===== src/rtl/qam_symbol_mapper_pkg.sv =====
// Shared definitions for the QPSK symbol mapper: symbol width, idle fill, FSM states, PRBS7 constants.
// No logic; combinational constants only.
// Imported by qam_symbol_mapper and sym_fifo.
package qam_symbol_mapper_pkg;

    localparam int          SYM_W        = 2;
    localparam logic [1:0]  IDLE_SYM_DEF = 2'b00;

    // Symbol-strobe FSM states
    typedef enum logic [1:0] {
        ST_IDLE    = 2'd0,
        ST_RUN     = 2'd1,
        ST_STARVED = 2'd2
    } state_e;

    // PRBS7, x^7 + x^6 + 1: feedback taps bits 6 and 5, all-ones seed
    localparam logic [6:0]  PRBS7_SEED   = 7'h7F;
    localparam int          PRBS7_TAP_A  = 6;
    localparam int          PRBS7_TAP_B  = 5;

    // Next PRBS7 output bit for a given register state
    function automatic logic prbs7_fb(input logic [6:0] s);
        return s[PRBS7_TAP_A] ^ s[PRBS7_TAP_B];
    endfunction

endpackage


===== src/rtl/qam_symbol_mapper_sym_fifo.sv =====
// Synchronous show-ahead symbol FIFO, DEPTH entries of W bits.
// Latency: push visible on dout/count the cycle after; dout is the head entry combinationally.
// Backpressure: caller must not push when full nor pop when empty; flags come from the registered count.
module sym_fifo
    import qam_symbol_mapper_pkg::*;
#(
    parameter int DEPTH = 8,
    parameter int W     = SYM_W
) (
    input  logic                     clk,
    input  logic                     rst,
    input  logic                     push,
    input  logic                     pop,
    input  logic [W-1:0]             din,
    output logic [W-1:0]             dout,
    output logic                     full,
    output logic                     empty,
    output logic [$clog2(DEPTH):0]   count
);

    localparam int AW = $clog2(DEPTH);

    logic [W-1:0]  mem_q [DEPTH];
    logic [AW-1:0] wr_ptr_q, rd_ptr_q;
    logic [AW:0]   count_q;

    // Storage array, written on push only; contents need no reset
    always_ff @(posedge clk) begin
        if (push) mem_q[wr_ptr_q] <= din;
    end

    // Pointers wrap naturally at the power-of-two depth; occupancy tracked separately
    always_ff @(posedge clk or posedge rst) begin
        if (rst) begin
            wr_ptr_q <= '0;
            rd_ptr_q <= '0;
            count_q  <= '0;
        end else begin
            if (push) wr_ptr_q <= wr_ptr_q + 1'b1;
            if (pop)  rd_ptr_q <= rd_ptr_q + 1'b1;
            if (push && !pop)      count_q <= count_q + 1'b1;
            else if (pop && !push) count_q <= count_q - 1'b1;
        end
    end

    assign dout  = mem_q[rd_ptr_q];
    assign full  = (count_q == (AW+1)'(DEPTH));
    assign empty = (count_q == '0);
    assign count = count_q;

endmodule


===== src/rtl/qam_symbol_mapper.sv =====
// Pairs a serial bit stream into QPSK {sin,cos} sign symbols, buffers them, presents one per en strobe.
// Latency: outputs update 1 clk after en; fill_level updates 1 clk after push/pop.
// Backpressure: bit_ready drops only for a pair's second bit while the FIFO is full. Option: QAM_MAPPER_PRBS_EN.
module qam_symbol_mapper
    import qam_symbol_mapper_pkg::*;
#(
    parameter int         FIFO_DEPTH = 8,
    parameter logic [1:0] IDLE_SYM   = IDLE_SYM_DEF
) (
    input  logic                        clk,
    input  logic                        rst,
    input  logic                        bit_in,
    input  logic                        bit_valid,
`ifdef QAM_MAPPER_PRBS_EN
    input  logic                        prbs_sel,
`endif
    output logic                        bit_ready,
    input  logic                        en,
    output logic                        elojel_sin,
    output logic                        elojel_cos,
    output logic                        sym_valid,
    output logic                        underflow,
    input  logic                        underflow_clr,
    output logic [$clog2(FIFO_DEPTH):0] fill_level
);

    logic             half_q, half_bit_q;
    logic             full, empty, push, pop;
    logic             src_bit, src_vld, xfer;
    logic [SYM_W-1:0] fifo_dout, sym_q, sym_d;
    logic             vld_q, vld_d, uf_q, uf_d, uf_set;
    state_e           state_q, state_d;

    // A second bit can only land if there is room for the completed symbol
    logic space_ok;
    assign space_ok = !(half_q && full);

`ifdef QAM_MAPPER_PRBS_EN
    logic [6:0] lfsr_q;

    // Internal PRBS7 replaces the external stream while selected
    assign src_vld   = prbs_sel ? 1'b1 : bit_valid;
    assign src_bit   = prbs_sel ? prbs7_fb(lfsr_q) : bit_in;
    assign bit_ready = space_ok && !prbs_sel;

    // LFSR advances only when its bit is actually consumed
    always_ff @(posedge clk or posedge rst) begin
        if (rst)                 lfsr_q <= PRBS7_SEED;
        else if (prbs_sel && xfer) lfsr_q <= {lfsr_q[5:0], prbs7_fb(lfsr_q)};
    end
`else
    assign src_vld   = bit_valid;
    assign src_bit   = bit_in;
    assign bit_ready = space_ok;
`endif

    assign xfer = src_vld && space_ok;
    assign push = xfer && half_q;
    assign pop  = en && !empty;

    // Pair tracking: first bit parks in the half register as the sin sign
    always_ff @(posedge clk or posedge rst) begin
        if (rst) begin
            half_q     <= 1'b0;
            half_bit_q <= 1'b0;
        end else if (xfer) begin
            half_q <= !half_q;
            if (!half_q) half_bit_q <= src_bit;
        end
    end

    sym_fifo #(
        .DEPTH (FIFO_DEPTH),
        .W     (SYM_W)
    ) u_fifo (
        .clk   (clk),
        .rst   (rst),
        .push  (push),
        .pop   (pop),
        .din   ({half_bit_q, src_bit}),
        .dout  (fifo_dout),
        .full  (full),
        .empty (empty),
        .count (fill_level)
    );

    // Strobe FSM: choose the next presented symbol and detect RUN->STARVED
    always_comb begin
        state_d = state_q;
        sym_d   = sym_q;
        vld_d   = vld_q;
        uf_set  = 1'b0;
        if (en) begin
            if (!empty) begin
                sym_d   = fifo_dout;
                vld_d   = 1'b1;
                state_d = ST_RUN;
            end else begin
                sym_d = IDLE_SYM;
                vld_d = 1'b0;
                case (state_q)
                    ST_RUN: begin
                        state_d = ST_STARVED;
                        uf_set  = 1'b1;
                    end
                    ST_STARVED: state_d = ST_STARVED;
                    default:    state_d = ST_IDLE;
                endcase
            end
        end
        uf_d = uf_set || (uf_q && !underflow_clr);
    end

    // State and output registers, held between strobes
    always_ff @(posedge clk or posedge rst) begin
        if (rst) begin
            state_q <= ST_IDLE;
            sym_q   <= IDLE_SYM;
            vld_q   <= 1'b0;
            uf_q    <= 1'b0;
        end else begin
            state_q <= state_d;
            sym_q   <= sym_d;
            vld_q   <= vld_d;
            uf_q    <= uf_d;
        end
    end

    assign elojel_sin = sym_q[1];
    assign elojel_cos = sym_q[0];
    assign sym_valid  = vld_q;
    assign underflow  = uf_q;

endmodule

===== config.mk =====
export PLATFORM = ihp-sg13g2
export DESIGN_NAME = qam_symbol_mapper
export DESIGN_NICKNAME = d
export VERILOG_FILES = /design/src/rtl/qam_symbol_mapper_pkg.sv /design/src/rtl/qam_symbol_mapper_sym_fifo.sv /design/src/rtl/qam_symbol_mapper.sv
export SDC_FILE = /design/constraint.sdc
export NUM_CORES = 1
export LEC_CHECK = 0
export ABC_CLOCK_PERIOD_IN_PS = 2000
export BUFFER_PORTS_ARGS = -buffer_cell sg13g2_buf_2
export CAP_MARGIN = 20
export CORE_MARGIN = 20
export CORE_UTILIZATION = 45
export DETAILED_ROUTE_END_ITERATION = 12
export PLACE_DENSITY = 0.63
export SYNTH_ARGS = -nofsm -noshare
export SYNTH_HDL_FRONTEND = slang
export SYNTH_SLANG_ARGS = --single-unit

===== constraint.sdc =====
create_clock -name clk -period 2 [get_ports clk]
set_clock_uncertainty 0.2 [all_clocks]
set_input_delay 0.2 -clock clk [delete_from_list [all_inputs] [get_ports clk]]
set_output_delay 0.2 -clock clk [all_outputs]
set_load 0.02 [all_outputs]

======== After elaboration in Yosys (flattened, before gate mapping) ========
Memory sizes are Yosys's and may differ from the RTL's.
Cells that the tools add are included.
word-level totals
  register bits ........................... 18
  memory bits (writable) .................. 16
  bits of input ports ..................... 6
  output and inout port bits .............. 9
  memories ................................ 1
cells by class
  add/subtract/negate cells ............... 4
  equal/unequal tests ..................... 3
  multiplexer cells ....................... 11
  bitwise operators ....................... 1
  reduce and logical (&&, ||, !) cells .... 18
memories
  name          words  width  rd ports  clocked after memory_dff  wr ports  line                              RTL
  u_fifo.mem_q  8      2      1         0                         1         qam_symbol_mapper_sym_fifo.sv:23  logic [W-1:0] mem_q [DEPTH];
operators with widths
  cell                 count
  $mux 4               2
  $logic_and 1x1->1    7
  $add 3x1->3 const B  2
  $logic_not 1->1      6
  $mux 1               6
  $mux 2               3
  $add 4x1->4 const B  1
  $eq 4x4->1 const B   1
  $logic_not 4->1      1
  $sub 4x1->4 const B  1
  $eq 2x1->1 const B   1
  $eq 2x2->1 const B   1
  $reduce_and 2->1     1
  $reduce_bool 2->1    1
  $reduce_or 2->1      1
  $logic_or 1x1->1     1
  $not 1->1            1

======== Depth between registers and ports, before layout ========
Gate-level depths: netlist (run 1).
  depth after elaboration ................. 9
  depth in mapped cells ................... 5
  mapped depth without buffers ............ 4

======== Modules after synthesis ========
A second synthesis (run 1) with hierarchy kept.
unflattened totals
  cells, all modules ...................... 128
  area, all modules ....................... 2850.3 µm²
modules (own cells, without submodules)
  module             times used  cells an instance  area each (µm²)
  sym_fifo           1           99                 2316.9
  qam_symbol_mapper  1           29                 533.4

======== Least setup slack after synthesis (run 1) ========
OpenSTA, ideal clock, no wires.
  path kind ............................... reg-to-reg
  from .................................... register u_fifo.count_q[2], in the netlist u_fifo.count[2]
  to ...................................... memory u_fifo.mem_q[7][0] (netlist name)
  library setup time ...................... 118 ps
  arrival time ............................ 892 ps
  required time ........................... 1682 ps
  slack ................................... 790 ps
  stages on the path, launching flop included .. 5
  buffers on the path ..................... 0
  path through ............................ dfrbpq_1 nor3_2 a21oi_2 nand4_1 mux2_1
on the way
  longest elaborated chain between the ends .. 7
ends and longest elaborated chain
  item                          line                              RTL
  start, declared               qam_symbol_mapper_sym_fifo.sv:25  logic [AW:0] count_q;
  start signal, assigned        qam_symbol_mapper_sym_fifo.sv:41  if (push && !pop) count_q <= count_q + 1'b1;
  start signal, assigned        qam_symbol_mapper_sym_fifo.sv:42  else if (pop && !push) count_q <= count_q - 1'b1;
  $eq 4x4->1                    qam_symbol_mapper_sym_fifo.sv:47  assign full = (count_q == (AW+1)'(DEPTH));
  $logic_and 1x1->1             qam_symbol_mapper.sv:36           assign space_ok = !(half_q && full);
  $logic_not 1->1               qam_symbol_mapper.sv:36
  $logic_and 1x1->1             qam_symbol_mapper.sv:57           assign xfer = src_vld && space_ok;
  $logic_and 1x1->1             qam_symbol_mapper.sv:58           assign push = xfer && half_q;
  $mux 1                        qam_symbol_mapper_sym_fifo.sv:29  if (push) mem_q[wr_ptr_q] <= din;
  $mux 1 (implied by the code)  qam_symbol_mapper_sym_fifo.sv:29
  end, declared                 qam_symbol_mapper_sym_fifo.sv:23
No other way between the ends.

======== Worst setup path after layout (run 1) ========
  from .................................... register u_fifo.count_q[1], in the netlist u_fifo.count[1]
  to ...................................... output port bit_ready
on the way
  longest elaborated chain between the ends .. 3
ends and longest elaborated chain
  item               line                              RTL
  $eq 4x4->1         qam_symbol_mapper_sym_fifo.sv:47
  $logic_and 1x1->1  qam_symbol_mapper.sv:36
  $logic_not 1->1    qam_symbol_mapper.sv:36
  end, declared      qam_symbol_mapper.sv:17           output logic bit_ready,
No other way between the ends.

==> impl_metrics.env, run 1 <==
export IMPL_status="completed"
export IMPL_fin_nets=207
export IMPL_synth_comb_area_leader="simple AND/OR/NAND/NOR gates"
export IMPL_tap_cells=0
export IMPL_antenna_found_initial=0
export IMPL_yosysSeqAreaShare=0.543
export IMPL_grt_max_degree=9
export IMPL_cp_arrival_ps=1000
export IMPL_antennaDiodeCount=0
export IMPL_place_congestion=0.468
export IMPL_drt_total_wl_um=4580
export IMPL_drt_iter0_drc=37
export IMPL_path_cells="buf_1, nor3_2, nand3_1, buf_2"
export IMPL_synthCells=153
export IMPL_drv_fanout=0
export IMPL_synth_cell_types=32
export IMPL_slew_violations=0
export IMPL_core_area_um2=6130
export IMPL_ant_nets=0
export IMPL_dieArea_um2=14700
export IMPL_portBuffers=14
export IMPL_synthMuxAreaShare=0.135
export IMPL_max_clock_freq_ghz=0.712
export IMPL_cts_tree="done"
export IMPL_vias=1166
export IMPL_cpPeakStageDelay_ps=220
export IMPL_synthSimpleGateAreaFrac=0.194
export IMPL_vias_per_cell=5.66
export IMPL_min_period_over_period=0.702
export IMPL_synth_xor_area_frac=0.0341
export IMPL_worst_pin_slew_ps=249
export IMPL_clock_sinks=33
export IMPL_grt_overflow=0
export IMPL_critical_path_class="reg2out"
export IMPL_p_leak_uw=0.185
export IMPL_crit_fanout=7
export IMPL_ir_worst_vdd_mv=4.69
export IMPL_pwr_density_cell_nw_per_um2=697
export IMPL_yosys_warnings=1
export IMPL_yosys_top_cells_count="dfrbpq_1, mux2_1, nand2_1"
export IMPL_start_util=0.486
export IMPL_syn_avg_cell_area_um2=19.5
export IMPL_cts_setup_buffers=0
export IMPL_yosysMostFrequentCell="dfrbpq_1"
export IMPL_grt_pass1_vias=1279
export IMPL_grt_pass1_wl_um=7600
export IMPL_die_w_um=121
export IMPL_cts_resized_gates=0
export IMPL_ioPinCount=15
export IMPL_clock_path_buffers=2
export IMPL_die_height_um=121
export IMPL_clk_latency_ps=220
export IMPL_synthTopCellsByArea="dfrbpq_1, mux2_1, nand3_1"
export IMPL_htree_levels=3
export IMPL_crit_required_ps=1600
export IMPL_cp_start_kind="register"
export IMPL_synth_area_leader_cell="dfrbpq_1"
export IMPL_relSlewSlack=0.901
export IMPL_cts_root_buf="buf_4"
export IMPL_synth_top_area_share=0.543
export IMPL_wl_per_cell_um=22.2
export IMPL_synth_compound_area_frac=0.0554
export IMPL_finalHoldViolCount=0
export IMPL_ys_ff_latch=33
export IMPL_min_period_ps=1400
export IMPL_end_kind="primary output"
export IMPL_fin_setup_tns_ps=0
export IMPL_cp_slowest_cell="dfrbpq_1"
export IMPL_synthFlopType="dfrbpq_1"
export IMPL_hp_class="in2reg"
export IMPL_dp_hpwl_um=3450
export IMPL_syn_cell_area_um2=2980
export IMPL_num_rows=20
export IMPL_cts_buffers=9
export IMPL_clk_pin_slew_ps=40
export IMPL_grtUsageTotal=0.0480
export IMPL_holdBufCountCts=4
export IMPL_route_detailed_drc=0
export IMPL_syn2layout_area_growth_pct=16.2
export IMPL_worst_slack_ps=595
export IMPL_finalSetupViolCount=0
export IMPL_place_ws_ps=656
export IMPL_maxCapViolCount=0
export IMPL_grt_setup_unrepaired="false"
export IMPL_drive_gt1_frac=0.126
export IMPL_first_pass_iters=4
==> critical path, delay by kind of cell, from the launching register on <==
kind / cells / cell delay [ps]
and+or+nand+nor: 2 / 310
DFF: 1 / 220
buffers and inverters: 2 / 270
==> flip-flops by register name, indices dropped and copies added, names as in the netlist <==
signal           cells
underflow            1
u_fifo.count         4
state_q              2
half_bit_q           1
u_fifo.rd_ptr_q      3
u_fifo.wr_ptr_q      3
sym_q                2
u_fifo.mem_q        16
half_q               1
==> cells in the final DEF (no fill, tap or decap), drive strengths merged, types with 2 or more instances in the layout <==
cell type,n
buf,35
dfrbpq,33
mux2,18
tiehi,16
inv,13
nand2,13
nand3,11
nand2b,9
o21ai,7
nand4,7
xnor2,6
nor2,5
a21oi,5
dlygate4sd3,4
nor3,4
nor2b,3
and2,2
nand3b,2
a21o,2
mux4,2
or2,2
==> layer usage <==
metal	track usage	wire, um	vias up
Metal1	-	-	647
Metal2	0.122	2530	503
Metal3	0.0755	2010	16
Metal4	0	48	0
Metal5	0	0	-
==> area by class of cell <==
class / count / area [um2]
Clock buffer: 9 / 131
Timing Repair Buffer: 30 / 279
Tie cell: 16 / 116
Multi-Input combinational cell: 105 / 1250
Inverter: 6 / 32.7
Sequential cell: 33 / 1620
Clock inverter: 7 / 38.1
Fill cell: 325 / 2670
==> power by group <==
part	internal (uW)	total [uW]	switching (uW)
registers	1290	1450	164
clock network	175	333	158
logic	346	627	281
==> metrics by stage <==
step	power, uW	instances	hold slack (ps)	instance area, um2	utilization
2_1_floorplan	1920	168	89.3	3090	-
3_3_place_gp	2070	186	80.9	3230	0.526
3_5_place_dp	2090	186	83.3	3230	0.526
4_1_cts	2430	206	0.499	3460	0.564
5_1_grt	2550	206	3.72	3460	0.564
6_report	2410	206	4.61	3460	0.564
==> worst paths after layout <==
check                                start                 end  slack (ps)  cells past startpoint
max reg2reg                u_fifo.count[1]  u_fifo.mem_q[6][1]         640                      5
min reg2reg                       sym_q[1]            sym_q[1]          90                      2
max in group asynchronous              rst     u_fifo.count[2]         910                      4
min in group asynchronous              rst     u_fifo.count[3]         380                      3
min                                     en     u_fifo.count[1]           5                      2
max                        u_fifo.count[1]           bit_ready         600                      4
==> cells by family (layout without fill, tap and decap cells) <==
family / Yosys count / count (layout)
AO/OA/AOI/OAI: 16 / 16
flip-flops: 33 / 33
multiplexers: 20 / 20
XOR/XNOR: 7 / 7
AND/OR/NAND/NOR: 62 / 62
buffers and inverters: 14 / 52
other: 1 / 16
Note: power is estimated with default switching activity, not from simulation.
==> run 2, diff against run 1 <==
--- a/config.mk
+++ b/config.mk
@@ -5,13 +5,13 @@
 export SDC_FILE = /design/constraint.sdc
 export NUM_CORES = 1
 export LEC_CHECK = 0
-export ABC_CLOCK_PERIOD_IN_PS = 2000
+export ABC_CLOCK_PERIOD_IN_PS = 1200
 export BUFFER_PORTS_ARGS = -buffer_cell sg13g2_buf_2
 export CAP_MARGIN = 20
 export CORE_MARGIN = 20
 export CORE_UTILIZATION = 45
 export DETAILED_ROUTE_END_ITERATION = 12
-export PLACE_DENSITY = 0.63
+export PLACE_DENSITY = 0.65
 export SYNTH_ARGS = -nofsm -noshare
 export SYNTH_HDL_FRONTEND = slang
 export SYNTH_SLANG_ARGS = --single-unit
==> constraint.sdc (replaced) <==
create_clock -name clk -period 1.2 [get_ports clk]
set_clock_uncertainty 0.2 [all_clocks]
set_input_delay 0.12 -clock clk [delete_from_list [all_inputs] [get_ports clk]]
set_output_delay 0.12 -clock clk [all_outputs]
set_load 0.02 [all_outputs]
==> impl_metrics.env, run 2 (synthesis results as in run 1) <==
export IMPL_status="completed"
export IMPL_whs_path_depth=3
export IMPL_final_common_cell="dfrbpq_1"
export IMPL_min_period_ps=1170
export IMPL_syn2layout_area_growth_pct=20.0
export IMPL_cpPeakStageDelay_ps=200
export IMPL_worst_pin_slew_ps=192
export IMPL_antennaDiodeCount=0
export IMPL_finalSetupViolCount=0
export IMPL_reg2reg_from="u_fifo.count[0]"
export IMPL_p_leak_uw=0.180
export IMPL_drt_total_wl_um=4750
export IMPL_relSlewSlack=0.924
export IMPL_portBuffers=14
export IMPL_fin_nets=217
export IMPL_end_kind="register"
export IMPL_tap_cells=0
export IMPL_p_int_uw=3070
export IMPL_cpMostUsedCell="buf_2"
export IMPL_holdCritStartpoint="bit_valid"
export IMPL_ant_nets=0
export IMPL_grt_setup_unrepaired="true"
export IMPL_seqPwrFrac=0.584
export IMPL_antenna_found_initial=0
export IMPL_num_rows=20
export IMPL_clk_latency_ps=220
export IMPL_vias=1228
export IMPL_drv_fanout=0
export IMPL_r2r_cells=6
export IMPL_crit_required_ps=1100
export IMPL_max_clock_freq_ghz=0.853
export IMPL_grt_overflow=0
export IMPL_ioPinCount=15
export IMPL_cts_buffers=9
export IMPL_slew_violations=0
export IMPL_holdWs_ps=34.5
export IMPL_clk_pin_slew_ps=40
export IMPL_combPwrFrac=0.279
export IMPL_grtUsageTotal=0.0501
export IMPL_power_share_switching=0.251
export IMPL_route_detailed_drc=0
export IMPL_final_cell_mix="dfrbpq_1, buf_2, mux2_1"
export IMPL_start_util=0.486
export IMPL_cts_tree="done"
export IMPL_path_cells="nor3_2, buf_2, a21oi_2, nand4_1, buf_2, mux2_1"
export IMPL_htree_levels=3
export IMPL_worst_slack_ps=28.0
export IMPL_cp_start_kind="register"
export IMPL_fin_setup_tns_ps=0
export IMPL_cp_slowest_cell="dfrbpq_2"
export IMPL_finalHoldViolCount=0
export IMPL_wl_per_cell_um=22.0
export IMPL_maxCapViolCount=0
export IMPL_cp_arrival_ps=1070
export IMPL_p_clk_frac=0.137
export IMPL_crit_fanout=5
export IMPL_clock_path_buffers=2
export IMPL_finalPower_uw=4100
export IMPL_place_ws_ps=31.6
export IMPL_dieArea_um2=14700
export IMPL_switching_power_uw=1030
export IMPL_grt_max_degree=9
export IMPL_hold_end="half_bit_q"
export IMPL_die_w_um=121
export IMPL_place_congestion=0.470
export IMPL_pwr_density_cell_nw_per_um2=1150
export IMPL_r2r_slack_ps=30
export IMPL_vias_per_cell=5.69
export IMPL_critical_path_class="reg2reg"
export IMPL_die_height_um=121
export IMPL_ir_worst_vdd_mv=16.5
export IMPL_grt_pass1_vias=1288
export IMPL_dp_hpwl_um=3580
export IMPL_hp_class="in2reg"
export IMPL_drt_iter0_drc=106
export IMPL_drive_gt1_frac=0.185
export IMPL_core_area_um2=6130
export IMPL_clock_sinks=33
export IMPL_cts_root_buf="buf_4"
export IMPL_first_pass_iters=4
export IMPL_largest_reg_flops=16
export IMPL_grt_pass1_wl_um=7800
export IMPL_largest_register="u_fifo.mem_q"
export IMPL_min_period_over_period=0.977
export IMPL_r2r_end="u_fifo.mem_q[7][1]"
[run 2: how the worst max path moves through the flow]
stage	start	endpoint	slack [ps]
after floorplan	u_fifo.count[0]	u_fifo.mem_q[7][0]	20
after global placement	u_fifo.count[3]	u_fifo.count[0]	60
after detailed placement	half_q	u_fifo.mem_q[2][0]	30
after CTS	u_fifo.count[1]	u_fifo.mem_q[2][0]	20
after global routing	u_fifo.count[0]	u_fifo.mem_q[5][0]	-10
final	u_fifo.count[0]	u_fifo.mem_q[7][1]	30
[run 2: metal layers]
metal / GRT usage / vias up / routed length (um)
Metal1: - / 668 / -
Metal2: 0.133 / 542 / 2660
Metal3: 0.0745 / 18 / 2020
Metal4: 0 / 0 / 70
Metal5: 0 / - / 0
[run 2: what timing repair did]
action                                  in CTS  in global routing
setup buffers                                1                  3
gates resized for setup                      0                 11
hold buffers                                 5                  0
endpoints found under the setup margin       1                 20
hold endpoints to repair                    10                  0
pin swaps                                    1                  4
gates cloned                                 0                  0
[run 2: cell type report]
class,count,area (um2)
fill,329,2560
sequential,33,1620
multi-input combinational,105,1260
timing repair buffer,40,376
clock buffer,9,131
tie,16,116
clock inverter,7,38.1
inverter,6,32.7
[run 2: power groups by stage]
stage | sequential, uW | clock (uW) | combinational (uW)
floorplan | 2400 | 0 | 805
CTS | 2400 | 578 | 1120
detailed placement | 2410 | 0 | 1090
global placement | 2400 | 0 | 1070
finish | 2400 | 561 | 1150
global route | 2440 | 634 | 1260
[run 2: critical path: cells and delay by family, from the launching register on]
kind | cells | cell delay, ps
flops | 1 | 200
buf+inv | 2 | 220
simple gates | 2 | 190
compound gates | 1 | 100
mux | 1 | 150
[run 2: stage by stage]
stage / area (um2) / instances / util
floorplan: 3090 / 168 / -
global placement: 3270 / 191 / 0.533
detailed placement: 3270 / 191 / 0.533
CTS: 3530 / 213 / 0.575
global route: 3570 / 216 / 0.583
finish: 3570 / 216 / 0.583
==> run 3, diff against run 2 <==
--- a/config.mk
+++ b/config.mk
@@ -5,8 +5,8 @@
 export SDC_FILE = /design/constraint.sdc
 export NUM_CORES = 1
 export LEC_CHECK = 0
-export ABC_CLOCK_PERIOD_IN_PS = 1200
-export BUFFER_PORTS_ARGS = -buffer_cell sg13g2_buf_2
+export ABC_CLOCK_PERIOD_IN_PS = 1000
+export BUFFER_PORTS_ARGS = -buffer_cell sg13g2_buf_4
 export CAP_MARGIN = 20
 export CORE_MARGIN = 20
 export CORE_UTILIZATION = 45
==> constraint.sdc (replaced) <==
create_clock -name clk -period 1 [get_ports clk]
set_clock_uncertainty 0.2 [all_clocks]
set_input_delay 0.1 -clock clk [delete_from_list [all_inputs] [get_ports clk]]
set_output_delay 0.1 -clock clk [all_outputs]
set_load 0.02 [all_outputs]
==> impl_metrics.env, run 3 (synthesis results as in run 1) <==
export IMPL_max_clock_freq_ghz=0.855
export IMPL_die_w_um=121
export IMPL_holdWs_ps=-17.2
export IMPL_crit_required_ps=900
export IMPL_vias=1331
export IMPL_cts_tree="done"
export IMPL_hold_end="u_fifo.rd_ptr_q[1]"
export IMPL_end_kind="register"
export IMPL_finalSetupViolCount=35
export IMPL_cp_arrival_ps=1070
export IMPL_start_util=0.486
export IMPL_drive_gt1_frac=0.266
export IMPL_final_common_cell="dfrbpq_1"
export IMPL_first_pass_iters=4
export IMPL_grt_pass1_wl_um=8450
export IMPL_grtUsageTotal=0.0535
export IMPL_largest_reg_flops=16
export IMPL_r2r_cells=6
export IMPL_dieArea_um2=14700
export IMPL_maxCapViolCount=0
export IMPL_clock_sinks=33
export IMPL_ioPinCount=15
export IMPL_crit_fanout=5
export IMPL_pwr_density_cell_nw_per_um2=1340
export IMPL_drv_fanout=0
export IMPL_largest_register="u_fifo.mem_q"
export IMPL_min_period_ps=1170
export IMPL_cts_root_buf="buf_4"
export IMPL_wl_per_cell_um=21.9
export IMPL_route_detailed_drc=0
export IMPL_cts_buffers=9
export IMPL_clock_path_buffers=2
export IMPL_fin_nets=245
export IMPL_core_area_um2=6130
export IMPL_crit_family="buffers and inverters"
export IMPL_htree_levels=3
export IMPL_cpPeakStageDelay_ps=200
export IMPL_r2r_slack_ps=-170
export IMPL_cp_start_kind="register"
export IMPL_relSlewSlack=0.931
export IMPL_finalHoldViolCount=4
export IMPL_multi_input_area_um2=1290
export IMPL_final_cell_mix="dfrbpq_1, buf_1, buf_4"
export IMPL_ir_worst_vdd_mv=9.73
export IMPL_regArea_um2=1630
export IMPL_portBuffers=14
export IMPL_status="finished with violations"
export IMPL_worst_slack_ps=-169
export IMPL_path_cells="nor3_2, buf_2, a21oi_2, nand4_1, buf_2, mux2_1"
export IMPL_min_period_over_period=1.17
export IMPL_antenna_found_initial=0
export IMPL_clk_pin_slew_ps=40
export IMPL_clk_latency_ps=220
export IMPL_die_height_um=121
export IMPL_fin_util=0.661
export IMPL_drt_total_wl_um=5350
export IMPL_violations="hold timing, setup timing"
export IMPL_worst_pin_slew_ps=173
export IMPL_fin_setup_tns_ps=-3300
export IMPL_grt_pass1_vias=1381
export IMPL_fillers=287
export IMPL_cp_slowest_cell="dfrbpq_2"
export IMPL_reg2reg_from="u_fifo.count[0]"
export IMPL_place_congestion=0.470
export IMPL_whs_path_depth=4
export IMPL_num_rows=20
export IMPL_dp_hpwl_um=3740
export IMPL_p_leak_uw=0.162
export IMPL_ant_nets=0
export IMPL_grt_max_degree=9
export IMPL_grt_overflow=0
export IMPL_antennaDiodeCount=0
export IMPL_critical_path_class="reg2reg"
export IMPL_place_ws_ps=-128
export IMPL_cp_startpoint="u_fifo.count[0]"
export IMPL_finalPower_uw=5440
export IMPL_slew_violations=0
export IMPL_critPathBufInv=2
export IMPL_hp_class="in2reg"
export IMPL_grt_setup_unrepaired="true"
export IMPL_drt_iter0_drc=51
export IMPL_tap_cells=0
export IMPL_r2r_end="u_fifo.mem_q[3][1]"
export IMPL_vias_per_cell=5.45
export IMPL_syn2layout_area_growth_pct=36.1
export IMPL_cpMostUsedCell="buf_2"
export IMPL_holdCritStartpoint="en"
[run 3: changes by cell type in the layout (fill, tap and decap cells not counted), sizes merged]
cell,previous run,this run
dlygate4sd3,5,8
buf,44,69
[run 3: through the flow]
stage                     cell area [um2]  cells  hold slack [ps]
after floorplan                      3120    168             4.33
after global placement               3480    206             82.4
after detailed placement             3480    206             89.8
after CTS                            3850    233             9.84
after global routing                 4060    244            -23.2
final                                4060    244            -17.2
[run 3: what timing repair did]
action | 4_1_cts | 5_1_grt
pin swaps | 10 | 8
hold endpoints to repair | 12 | 5
endpoints found under the setup margin | 36 | 36
setup buffers | 4 | 12
hold buffers | 7 | 2
resized for setup | 17 | 17
[run 3: per-layer routing]
layer	vias up	global-route usage	wire length, um
Metal2	596	0.139	3090
Metal4	0	0	54
Metal1	723	-	-
Metal5	-	0	0
Metal3	12	0.0820	2200
[run 3: tightest hold or removal path: stages]
cell and delay [ps]:
buf_4 70, and2_2 110, nand2_2 40, xnor2_1 50
[run 3: worst max-delay path by stage]
stage	to	slack [ps]	cells after the start
after floorplan	u_fifo.mem_q[7][0]	-120	4
after detailed placement	u_fifo.mem_q[6][1]	-130	4
after global placement	u_fifo.mem_q[6][1]	-70	4
final	u_fifo.mem_q[3][1]	-170	6
after global routing	u_fifo.mem_q[7][0]	-230	6
after CTS	u_fifo.mem_q[3][1]	-140	6
[run 3: power breakdown]
group / total, uW / switching (uW) / internal, uW
clock: 671 / 321 / 350
combinational: 1910 / 777 / 1130
sequential: 2860 / 266 / 2600
[run 3: cell type report]
| type | count | share of cell area |
|---|---|---|
| clock buffers | 9 | 0.0322 |
| multi-input cells | 105 | 0.319 |
| flip-flops and latches | 33 | 0.401 |
| tie cells | 16 | 0.0286 |
| inverters | 6 | 0.00850 |
| repair buffers | 68 | 0.201 |
| clock inverters | 7 | 0.00940 |
